$ cat src/rtl/regfile_wb_arbiter.sv
`default_nettype none
// ============================================================================
// regfile_wb_arbiter: shares the register-file write port between two
// writeback requesters; r0 writes are accepted and discarded.  Rev 1.0
// ============================================================================
module regfile_wb_arbiter #(
  parameter int AW        = 5,
  parameter int DW        = 32,
  parameter int PRIO_MODE = 0,
  parameter int MAX_WAIT  = 4
) (
  input  logic          clk,
  input  logic          rst_n,
  input  logic          req0_valid,
  input  logic [AW-1:0] req0_addr,
  input  logic [DW-1:0] req0_data,
  output logic          req0_ready,
  input  logic          req1_valid,
  input  logic [AW-1:0] req1_addr,
  input  logic [DW-1:0] req1_data,
  output logic          req1_ready,
  output logic          rf_we,
  output logic [AW-1:0] rf_waddr,
  output logic [DW-1:0] rf_wdata,
  output logic          grant_id,
  output logic [7:0]    drop_cnt
);

  localparam logic [3:0] MAX_WAIT_C = 4'(MAX_WAIT);

  logic          last_grant_q, last_grant_d;
  logic [3:0]    wait_cnt_q,   wait_cnt_d;
  logic          rf_we_q,      rf_we_d;
  logic [AW-1:0] rf_waddr_q,   rf_waddr_d;
  logic [DW-1:0] rf_wdata_q,   rf_wdata_d;
  logic          grant_id_q,   grant_id_d;
  logic [7:0]    drop_cnt_q,   drop_cnt_d;

  logic          sel;
  logic          accept;
  logic [AW-1:0] acc_addr;
  logic [DW-1:0] acc_data;

  // Selection looks only at valids and registered state so ready never
  // depends on address or data.
  always_comb begin
    sel = 1'b0;
    if (PRIO_MODE == 0) begin
      if (req0_valid && req1_valid) sel = ~last_grant_q;
      else                          sel = req1_valid;
    end else begin
      if (req1_valid && (wait_cnt_q == MAX_WAIT_C)) sel = 1'b1;
      else if (req0_valid)                          sel = 1'b0;
      else                                          sel = req1_valid;
    end
  end

  assign req0_ready = rst_n & req0_valid & ~sel;
  assign req1_ready = rst_n & req1_valid &  sel;
  assign accept     = req0_ready | req1_ready;
  assign acc_addr   = sel ? req1_addr : req0_addr;
  assign acc_data   = sel ? req1_data : req0_data;

  always_comb begin
    last_grant_d = last_grant_q;
    wait_cnt_d   = 4'd0;
    rf_we_d      = 1'b0;
    rf_waddr_d   = rf_waddr_q;
    rf_wdata_d   = rf_wdata_q;
    grant_id_d   = grant_id_q;
    drop_cnt_d   = drop_cnt_q;

    if ((PRIO_MODE != 0) && req1_valid && !req1_ready)
      wait_cnt_d = (wait_cnt_q == 4'hF) ? wait_cnt_q : wait_cnt_q + 4'd1;

    if (accept) begin
      last_grant_d = sel;
      grant_id_d   = sel;
      rf_waddr_d   = acc_addr;
      rf_wdata_d   = acc_data;
      rf_we_d      = (acc_addr != '0);
      if ((acc_addr == '0) && (drop_cnt_q != 8'hFF))
        drop_cnt_d = drop_cnt_q + 8'd1;
    end
  end

  always_ff @(posedge clk or negedge rst_n) begin
    if (!rst_n) begin
      last_grant_q <= 1'b1;
      wait_cnt_q   <= 4'd0;
      rf_we_q      <= 1'b0;
      rf_waddr_q   <= '0;
      rf_wdata_q   <= '0;
      grant_id_q   <= 1'b0;
      drop_cnt_q   <= 8'd0;
    end else begin
      last_grant_q <= last_grant_d;
      wait_cnt_q   <= wait_cnt_d;
      rf_we_q      <= rf_we_d;
      rf_waddr_q   <= rf_waddr_d;
      rf_wdata_q   <= rf_wdata_d;
      grant_id_q   <= grant_id_d;
      drop_cnt_q   <= drop_cnt_d;
    end
  end

  assign rf_we    = rf_we_q;
  assign rf_waddr = rf_waddr_q;
  assign rf_wdata = rf_wdata_q;
  assign grant_id = grant_id_q;
  assign drop_cnt = drop_cnt_q;

endmodule
`default_nettype wire

$ cat config.mk
export PLATFORM = asap7
export DESIGN_NAME = regfile_wb_arbiter
export DESIGN_NICKNAME = d
export VERILOG_FILES = /design/src/rtl/regfile_wb_arbiter.sv
export SDC_FILE = /design/constraint.sdc
export NUM_CORES = 1
export LEC_CHECK = 0
export ABC_AREA = 1
export BUFFER_PORTS_ARGS = -buffer_cell BUFx2_ASAP7_75t_R
export CORE_MARGIN = 1
export CORE_UTILIZATION = 50
export CORNER = WC
export CTS_CLUSTER_SIZE = 14
export DETAILED_ROUTE_END_ITERATION = 6
export PLACE_DENSITY = 0.9
export SLEW_MARGIN = 20
export SYNTH_ARGS = -nofsm -noshare
export SYNTH_HDL_FRONTEND = slang
export SYNTH_SLANG_ARGS = --single-unit
$ cat constraint.sdc
# times in ps, capacitances in fF
create_clock -name clk -period 495 [get_ports clk]
set_clock_uncertainty 5 [all_clocks]
set_input_delay 0 -clock clk [delete_from_list [all_inputs] [get_ports clk]]
set_output_delay 0 -clock clk [all_outputs]
set_load 3 [all_outputs]
==> flow_summary.ini, run 1 <==
[routing]
vias_per_cell = 5.591
wl_per_cell_um = 1.572
ant_nets = 0
dr.pass1.iters = 4
drt_wl_total_mm = 1.080
drc = 0
first_iter_violations = 45
via_count = 3841

[die]
fp.dieW_um = 11.28
ios = 127
die_h_um = 11.28
dieArea_um2 = 127.2
core_um2 = 84.77
fp-row-count = 34
start_util = 0.5079

[pwr]
power_frac_clock = 0.163
intPower_uw = 167.6
switchingPower_uw = 94.03
power_frac_seq = 0.366
p_leak_uw = 0.6576
swShare = 0.3585
power.density_mw_per_mm2 = 4065
comb_power_share = 0.471
peakVddDrop_mv = 1.467

[timing]
period_share = 0.9444
relSlewSlack = 0.2905
fin_tns_setup_ps = 0
worst_slew_pin_slew_ps = 227.0
fmax_mhz = 2139
rsz0062_at_grt = false
setup_viol = 0
timing.final.ws_setup_ps = 27.50
drv_slew = 0
hold_viol = 0
timing.final.crit_period_ps = 467.5

[placement]
hpwl_um = 754.4
place_congestion = 0.5194
io_buffers = 126
post-place-ws_ps = 15.32
dpl_cell_area_um2 = 55.72

[hold_path]
worstHoldEndpoint = rf_waddr[0]$_DFFE_PN0P_
hold_depth = 6
hold_class = in -> reg
holdCritStartpoint = req0_addr[0]

[outcome]
status = finished, final reports clean

[critical_path]
reg2reg_slack_ps = 27
worst_setup_path_start_kind = register
worst_setup_path_end_kind = register
critPathMostFrequentCell = AOI21x1
r2r-end = drop_cnt[1]$_DFFE_PN0P_
crit_arrival_ps = 518
slowest_delay_ps = 109
required_ps = 546
crit_path_top_delay_cell = DFFASRHQNx1
crit_type = reg -> reg
path_cells = INVx2, AOI21x1, OAI21x1, BUFx2, AOI21x1, BUFx6f, NAND3x1, NAND2x2
r2r_cells = 8
crit_family = compound AO/OA/AOI/OAI gates
reg2reg_from = last_grant_q$_DFFE_PN1P_
worstPathMaxFanout = 10
crit_buf_inv = 3

[global_route]
grt_pass1_vias = 3924
grt_overflow_total = 0
grt_pass1_wl_mm = 1.739
track_usage = 0.1067
grt_start_max_net_pins = 51

[yosys]
seq_area_frac_synth = 0.4226
synth-compound-area-share = 0.1869
ys_seq_elements = 48
syn_area_per_cell_um2 = 0.1289
postSynthCellCount = 334
synth_warnings = 1
synth_fa_ha_area_frac = 0
synth_comb_area_leader = simple AND/OR/NAND/NOR gates
synthesis.area_um2 = 43.06
yosys.area_share.simple = 0.2797
synth_xor_area_frac = 0.01863
synth_cell_types = 19

[cts]
worstSkewPairLatency_ps = 82
cts_tree = done
cts_buffers = 5
clockRootBuffer = BUFx2
h-tree-depth = 2
clk_pin_slew_ps = 62
numClockSinks = 48
clock_path_buffers = 2

[flow_run]
drv_cap = 0

[cells_and_area]
final_core_utilization = 0.7611
finalNetCount = 696
design_area_um2 = 64.52
drive_gt1_frac = 0.5670
area_growth_pct = 49.85
diodes = 0
[layout make-up]
class | count | area (um2)
multi-input combinational | 210 | 20.89
fill | 449 | 20.25
sequential | 48 | 18.20
timing repair buffer | 245 | 17.96
inverter | 60 | 2.697
tie | 48 | 2.100
tap | 68 | 1.983
clock buffer | 8 | 0.6853
[metrics by stage]
step / hold WS [ps] / std cells / power [uW]
CTS: 0.6508 / 685 / 262.0
global placement: 60.51 / 569 / 203.9
floorplan: -47.84 / 381 / 174.0
global route: 1.015 / 687 / 271.6
finish: 3.039 / 687 / 262.3
detailed placement: 60.84 / 569 / 205.5
[power groups by stage]
stage               clock [uW]  sequential, uW  combinational (uW)
finish                    42.9            95.9                 123
global route              45.7            96.8                 129
CTS                       43.8            95.9                 122
detailed placement           0            98.2                 107
global placement             0            97.9                 106
floorplan                    0            97.3                76.7
[cell usage after synthesis]
master       instances  share of area
AND2x2              70           0.14
AND3x1               1         0.0020
AO21x1              72           0.15
AOI21x1              5          0.014
BUFx2               13          0.022
BUFx6f               2         0.0068
DFFASRHQNx1         48           0.42
INVx1               56          0.057
INVx2                4         0.0054
NAND2x1             11          0.022
NAND2x2             13          0.044
NAND3x1              8          0.030
NAND3x2              1         0.0068
NOR2x1              10          0.020
NOR2x2               3          0.010
OAI21x1             10          0.027
OR2x2                1         0.0020
TIEHIx1              1         0.0010
XOR2x2               5          0.019
[repair_timing]
item                       CTS  global route
setup buffers                0             1
hold endpoints to repair    84             1
setup endpoints to repair    0             7
hold buffers               108             1
resized for setup            0             1
[sequential cells by signal (all words and copies together) (netlist names)]
register,count
grant_id,1
drop_cnt,8
rf_we,1
rf_wdata,32
rf_waddr,5
last_grant_q,1
[routing by layer]
layer  up-vias  GRT usage  routed length [um]
M1        1541          -                   -
M2        1978     0.2076                 336
M3         244     0.2326                 552
M4          78    0.03616                 118
M5           0    0.04323                  72
M6           0          0                   0
M7           -          0                   0
[logic make-up (layout without fill, tap and decap cells)]
| family | Yosys count | in the layout |
|---|---|---|
| other | 1 | 48 |
| AND/OR/NAND/NOR | 118 | 118 |
| AO/OA/AOI/OAI | 87 | 87 |
| flip-flops | 48 | 48 |
| buffers and inverters | 75 | 313 |
| XOR/XNOR | 5 | 5 |
[tightest hold or removal path: stages]
cell	delay [ps]
BUFx2	23
INVx1	16
NAND2x2	15
NAND2x2	22
NOR2x1	16
AO21x1	29
[layout by cell type (no fill, tap or decap)]
cell type    instances
BUFx2              249
AO21x1              72
AND2x2              70
INVx1               55
DFFASRHQNx1         48
TIEHIx1             48
NAND2x2             13
NAND2x1             11
OAI21x1             10
NOR2x1              10
NAND3x1              8
INVx2                5
AOI21x1              5
XOR2x2               5
NOR2x2               3
BUFx3                2
AND3x1               1
OR2x2                1
NAND3x2              1
BUFx8                1
BUFx6f               1
[how the worst max path moves through the flow]
stage | start | end | cells after the start
3_3_place_gp | last_grant_q$_DFFE_PN1P_ | drop_cnt[1]$_DFFE_PN0P_ | 7
5_1_grt | last_grant_q$_DFFE_PN1P_ | drop_cnt[0]$_DFFE_PN0P_ | 8
4_1_cts | last_grant_q$_DFFE_PN1P_ | drop_cnt[1]$_DFFE_PN0P_ | 7
3_5_place_dp | last_grant_q$_DFFE_PN1P_ | drop_cnt[1]$_DFFE_PN0P_ | 7
6_report | last_grant_q$_DFFE_PN1P_ | drop_cnt[1]$_DFFE_PN0P_ | 8
2_1_floorplan | drop_cnt[0]$_DFFE_PN0P_ | drop_cnt[5]$_DFFE_PN0P_ | 8
No activity file was read; power rests on OpenSTA's default activity.
==> run 2, diff against run 1 <==
--- a/config.mk
+++ b/config.mk
@@ -5,14 +5,13 @@
 export SDC_FILE = /design/constraint.sdc
 export NUM_CORES = 1
 export LEC_CHECK = 0
-export ABC_AREA = 1
 export BUFFER_PORTS_ARGS = -buffer_cell BUFx2_ASAP7_75t_R
 export CORE_MARGIN = 1
 export CORE_UTILIZATION = 50
 export CORNER = WC
-export CTS_CLUSTER_SIZE = 14
+export CTS_BUF_LIST = BUFx8_ASAP7_75t_R
 export DETAILED_ROUTE_END_ITERATION = 6
-export PLACE_DENSITY = 0.9
+export PLACE_DENSITY = 0.91
 export SLEW_MARGIN = 20
 export SYNTH_ARGS = -nofsm -noshare
 export SYNTH_HDL_FRONTEND = slang
==> flow_summary.ini, run 2 <==
[yosys]
synth_area_leaders = DFFASRHQNx1, OA21x2, AO21x1
synth_warnings = 1
synthesis.area_um2 = 39.22
ys.flop_type = DFFASRHQNx1
yosysTopAreaCellShare = 0.4639
async_reset_ff_frac = 1.000
syn_area_per_cell_um2 = 0.1316
synth_comb_area_leader = compound AO/OA/AOI/OAI gates
synth_fa_ha_area_frac = 0
synth-compound-area-share = 0.2242
synth_xor_area_frac = 0.01301
seq_area_frac_synth = 0.4639
synth_common_cells = DFFASRHQNx1, INVx1, AO21x1
synth_top_cell_by_area = DFFASRHQNx1
synth_cell_types = 22
yosys.area_share.simple = 0.2093
postSynthCellCount = 298
ys_seq_elements = 48

[routing]
first_iter_violations = 70
wl_per_cell_um = 1.583
drt_wl_total_um = 907
m4_length_um = 116
ant_nets = 0
dr.pass1.iters = 4
wl_m2_um = 291
vias_per_cell = 5.773
m3_length_um = 426
drc = 0
via_count = 3308

[cts]
clk_pin_slew_ps = 26
postCtsHoldBufs = 40
clock_path_buffers = 2
cts_resized = 0
clockRootBuffer = BUFx8
numClockSinks = 48
cts_tree = done
cts_setup_buffers = 0
worstSkewPairLatency_ps = 68
h-tree-depth = 2
cts_buffers = 5

[flow_run]
drv_cap = 0

[cells_and_area]
finalNetCount = 586
final_common_cell = BUFx2
layout_common_cells = BUFx2, INVx1, DFFASRHQNx1, TIEHIx1, AO21x1
drive_gt1_frac = 0.5206
design_area_um2 = 55.62
area_growth_pct = 41.82
seqCellArea_um2 = 18.20
multiInputGateArea_um2 = 17.51
largest_reg_flops = 32
instances_no_fill = 573
diodes = 0
n_fill_cell = 401

[critical_path]
critPathMostFrequentCell = OR5x1
worst_setup_path_start_kind = register
crit_family = simple AND/OR/NAND/NOR gates
worst_setup_path_end_kind = register
crit_path_top_delay_cell = DFFASRHQNx1
crit_buf_inv = 0
worstPathMaxFanout = 9
path_cells = OA21x2, OR5x1, AO21x1, OR5x1, XNOR2x1
slowest_delay_ps = 116
crit_arrival_ps = 497
crit_type = reg -> reg
required_ps = 530
reg2reg_slack_ps = 33

[global_route]
grt_pass1_wl_mm = 1.513
track_usage = 0.09578
grt_overflow_total = 0
grt_pass1_vias = 3315
grt_start_max_net_pins = 73

[placement]
io_buffers = 126
dpl_cell_area_um2 = 51.61
hpwl_um = 675.8
place_congestion = 0.5482
dp.cells = 525

[timing]
relSlewSlack = 0.3132
fin_tns_setup_ps = 0
fmax_mhz = 2166
setup_viol = 0
drv_slew = 0
timing.final.crit_period_ps = 461.7
period_share = 0.9326
holdWs_ps = 1.528
worst_slew_pin_slew_ps = 219.8
rsz0062_at_grt = false
hold_viol = 0

[pwr]
p_leak_uw = 0.5401
intPower_uw = 174.5
switchingPower_uw = 88.97
peakVddDrop_mv = 2.253
comb_power_share = 0.378
power.density_mw_per_mm2 = 4747
power_frac_clock = 0.222
swShare = 0.3370
power_frac_seq = 0.400

[outcome]
status = finished, final reports clean

[hold_path]
hold_class = in -> async

[die]
core_um2 = 76.05
dieArea_um2 = 117.9
fp.dieW_um = 10.86
fp-row-count = 32
start_util = 0.5157
ios = 127
die_h_um = 10.86
run 2: cell types whose count changed in the layout (fill, tap and decap cells not counted), moves of 13 or more:
cell,before,now
AND2x2,70,39
AO21x1,72,42
BUFx2,249,171
NAND2x1,11,37
NAND2x2,13,0
OA21x2,0,41
run 2: area by class of cell:
cell class	count	area share
flip-flops and latches	48	0.3271
multi-input cells	183	0.3148
repair buffers	173	0.2283
inverters	49	0.03879
tie cells	48	0.03775
well taps	64	0.03355
clock buffers	5	0.01573
clock inverters	3	0.003932
run 2: worst paths after layout:
path / from / to / cells past startpoint
max: last_grant_q$_DFFE_PN1P_ / drop_cnt[3]$_DFFE_PN0P_ / 5
min: rst_n / rf_wdata[26]$_DFFE_PN0P_ / 3
max reg2reg: last_grant_q$_DFFE_PN1P_ / drop_cnt[3]$_DFFE_PN0P_ / 5
min reg2reg: drop_cnt[4]$_DFFE_PN0P_ / drop_cnt[4]$_DFFE_PN0P_ / 1
max in group asynchronous: rst_n / last_grant_q$_DFFE_PN1P_ / 3
min in group clk: req0_valid / grant_id$_DFFE_PN0P_ / 4
run 2: cell families after synthesis:
group,after synthesis
xor+xnor,3
flops,48
other cells,1
buf+inv,66
simple gates,90
compound gates,90
run 2: power by group through the flow:
stage,clock [uW],combinational [uW],sequential [uW]
after floorplan,0,64.6,106
after global placement,0,94.4,107
after detailed placement,0,95.7,107
after CTS,59.6,100,105
after global routing,61.1,105,106
final,58.6,99.9,106
run 2: layer usage:
metal / share of wire / vias to the layer above / GRT usage
M7: 0 / - / 0
M6: 0 / 0 / 0
M5: 0.079 / 0 / 0.04549
M4: 0.13 / 64 / 0.04814
M3: 0.47 / 230 / 0.1875
M2: 0.32 / 1701 / 0.1909
M1: - / 1313 / -
run 2: worst register-to-register path, stage by stage, from the launching register on:
cell and delay, ps:
DFFASRHQNx1 116, OA21x2 49, OR5x1 80, AO21x1 71, OR5x1 90, XNOR2x1 22
run 2: per-stage QoR:
step	power [uW]	util	setup WS (ps)
2_1_floorplan	171.1	-	52.00
3_3_place_gp	201.0	0.6787	43.68
3_5_place_dp	202.6	0.6787	35.26
4_1_cts	265.2	0.7314	34.70
5_1_grt	272.5	0.7314	23.15
6_report	264.0	0.7314	33.34
==> run 3, diff against run 2 <==
--- a/config.mk
+++ b/config.mk
@@ -7,11 +7,11 @@
 export LEC_CHECK = 0
 export BUFFER_PORTS_ARGS = -buffer_cell BUFx2_ASAP7_75t_R
 export CORE_MARGIN = 1
-export CORE_UTILIZATION = 50
+export CORE_UTILIZATION = 46
 export CORNER = WC
 export CTS_BUF_LIST = BUFx8_ASAP7_75t_R
 export DETAILED_ROUTE_END_ITERATION = 6
-export PLACE_DENSITY = 0.91
+export PLACE_DENSITY = 0.89
 export SLEW_MARGIN = 20
 export SYNTH_ARGS = -nofsm -noshare
 export SYNTH_HDL_FRONTEND = slang
==> constraint.sdc (replaced) <==
# times in ps, capacitances in fF
create_clock -name clk -period 399 [get_ports clk]
set_clock_uncertainty 5 [all_clocks]
set_input_delay 0 -clock clk [delete_from_list [all_inputs] [get_ports clk]]
set_output_delay 0 -clock clk [all_outputs]
set_load 3 [all_outputs]
==> flow_summary.ini, run 3 (synthesized netlist as in run 2, its figures left out) <==
[placement]
place_congestion = 0.5479
post-place-ws_ps = -41.71
io_buffers = 126
hpwl_um = 688.8

[routing]
dr.pass1.iters = 3
drt_wl_total_um = 930
wl_m2_um = 306
vias_per_cell = 5.815
m3_length_um = 431
wl_per_cell_um = 1.590
drc = 0
via_count = 3402
m4_length_um = 116
first_iter_violations = 93
ant_nets = 0

[cells_and_area]
layout_common_cells = BUFx2, INVx1, DFFASRHQNx1, TIEHIx1
drive_gt1_frac = 0.5318
diodes = 0
area_growth_pct = 44.35
final_common_cell = BUFx2
n_fill_cell = 422
largest_reg_flops = 32
finalNetCount = 596
seqCellArea_um2 = 18.20
multiInputGateArea_um2 = 17.63

[critical_path]
required_ps = 434
r2r-end = drop_cnt[1]$_DFFE_PN0P_
crit_arrival_ps = 454
worst_setup_path_end_kind = register
critPathCapture = drop_cnt[1]$_DFFE_PN0P_
startpoint = last_grant_q$_DFFE_PN1P_
r2r_cells = 5
crit_type = reg -> reg
reg2reg_slack_ps = -20
reg2reg_from = last_grant_q$_DFFE_PN1P_
worst_setup_path_start_kind = register
worstPathMaxFanout = 5

[cts]
cts_tree = done
clockRootBuffer = BUFx8
clock_path_buffers = 2
worstSkewPairLatency_ps = 69
cts_buffers = 5
numClockSinks = 48
clk_pin_slew_ps = 26
h-tree-depth = 2

[timing]
relSlewSlack = 0.3728
period_share = 1.049
timing.final.ws_setup_ps = -19.63
hold_viol = 0
fin_tns_setup_ps = -64.88
timing.final.crit_period_ps = 418.6
drv_slew = 0
fmax_mhz = 2389
rsz0062_at_grt = true
holdWs_ps = 0.1414
setup_viol = 6
worst_slew_pin_slew_ps = 200.7

[global_route]
track_usage = 0.09224
grt_start_max_net_pins = 73
grt_use_m3 = 0.1855
top_usage_layer = M3
m2_usage = 0.1845
grt_overflow_total = 0
grt_pass1_vias = 3372
grt_pass1_wl_mm = 1.511
grt_util_m4 = 0.04196

[outcome]
violations = setup timing
status = complete, but fails checks

[pwr]
peakVddDrop_mv = 2.572
power_frac_clock = 0.235
power.density_mw_per_mm2 = 5916
intPower_uw = 223.7
swShare = 0.3305
comb_power_share = 0.375
switchingPower_uw = 110.7
p_leak_uw = 0.5594
power_frac_seq = 0.390

[flow_run]
drv_cap = 0

[die]
ios = 127
start_util = 0.4795
fp-row-count = 33
die_h_um = 11.23
dieArea_um2 = 126.2
fp.dieW_um = 11.23
core_um2 = 81.79

[hold_path]
hold_class = in -> async
## run 3: cell types whose count changed in the layout (fill, tap and decap cells not counted)
cell,previous run,this run
BUFx2,171,179
INVx4,0,2
BUFx4,0,1
AO21x2,0,2
AO21x1,42,41
BUFx8,5,6
INVx3,3,0
## run 3: layer usage
metal / vias to the layer above / share of wire
M1: 1333 / -
M2: 1769 / 0.33
M3: 225 / 0.46
M4: 75 / 0.12
M5: 0 / 0.082
M6: 0 / 0
M7: - / 0
## run 3: worst min-delay path by stage
| stage | start | end | slack (ps) | depth (start not counted) |
|---|---|---|---|---|
| floorplan | rst_n | last_grant_q$_DFFE_PN1P_ | -48 | 0 |
| global placement | req0_valid | last_grant_q$_DFFE_PN1P_ | 59 | 3 |
| detailed placement | req0_valid | last_grant_q$_DFFE_PN1P_ | 61 | 3 |
| CTS | req1_valid | rf_we$_DFF_PN0_ | 5 | 3 |
| global route | req1_valid | rf_we$_DFF_PN0_ | 5 | 3 |
| finish | rst_n | rf_wdata[20]$_DFFE_PN0P_ | 0.1 | 3 |
## run 3: repair_timing
| item | in CTS | in global routing |
|---|---|---|
| pin swaps | 8 | 5 |
| setup endpoints to repair | 46 | 8 |
| gates resized for setup | 3 | 1 |
| endpoints found under the hold margin | 85 | 0 |
| hold buffers | 39 | 0 |
| cloned | 1 | 0 |
| setup buffers | 1 | 2 |
## run 3: stage by stage
stage          std cells  total power (uW)  instance area (um2)    util
2_1_floorplan        345             212.2                41.28       -
3_3_place_gp         534             250.4                52.18  0.6380
3_5_place_dp         534             252.4                52.18  0.6380
4_1_cts              583             336.0                56.45  0.6902
5_1_grt              585             346.5                56.61  0.6922
6_report             585             334.9                56.61  0.6922
## run 3: layout make-up
type / count / area share
flip-flops and latches: 48 / 0.3214
multi-input cells: 184 / 0.3114
repair buffers: 182 / 0.2364
inverters: 49 / 0.03811
tie cells: 48 / 0.03708
well taps: 66 / 0.03399
clock buffers: 6 / 0.01854
clock inverters: 2 / 0.003090
## run 3: worst max-delay path: stages (launching register included)
cell and delay, ps:
DFFASRHQNx1 111, OA21x2 47, OR5x1 72, AO21x2 55, OR3x1 53, XNOR2x2 46
## run 3: power by group through the flow
stage	sequential, uW	clock [uW]	combinational (uW)
after floorplan	132	0	80.1
after global placement	132	0	118
after detailed placement	133	0	120
after CTS	131	79.8	126
after global routing	132	83.0	132
final	131	78.6	126
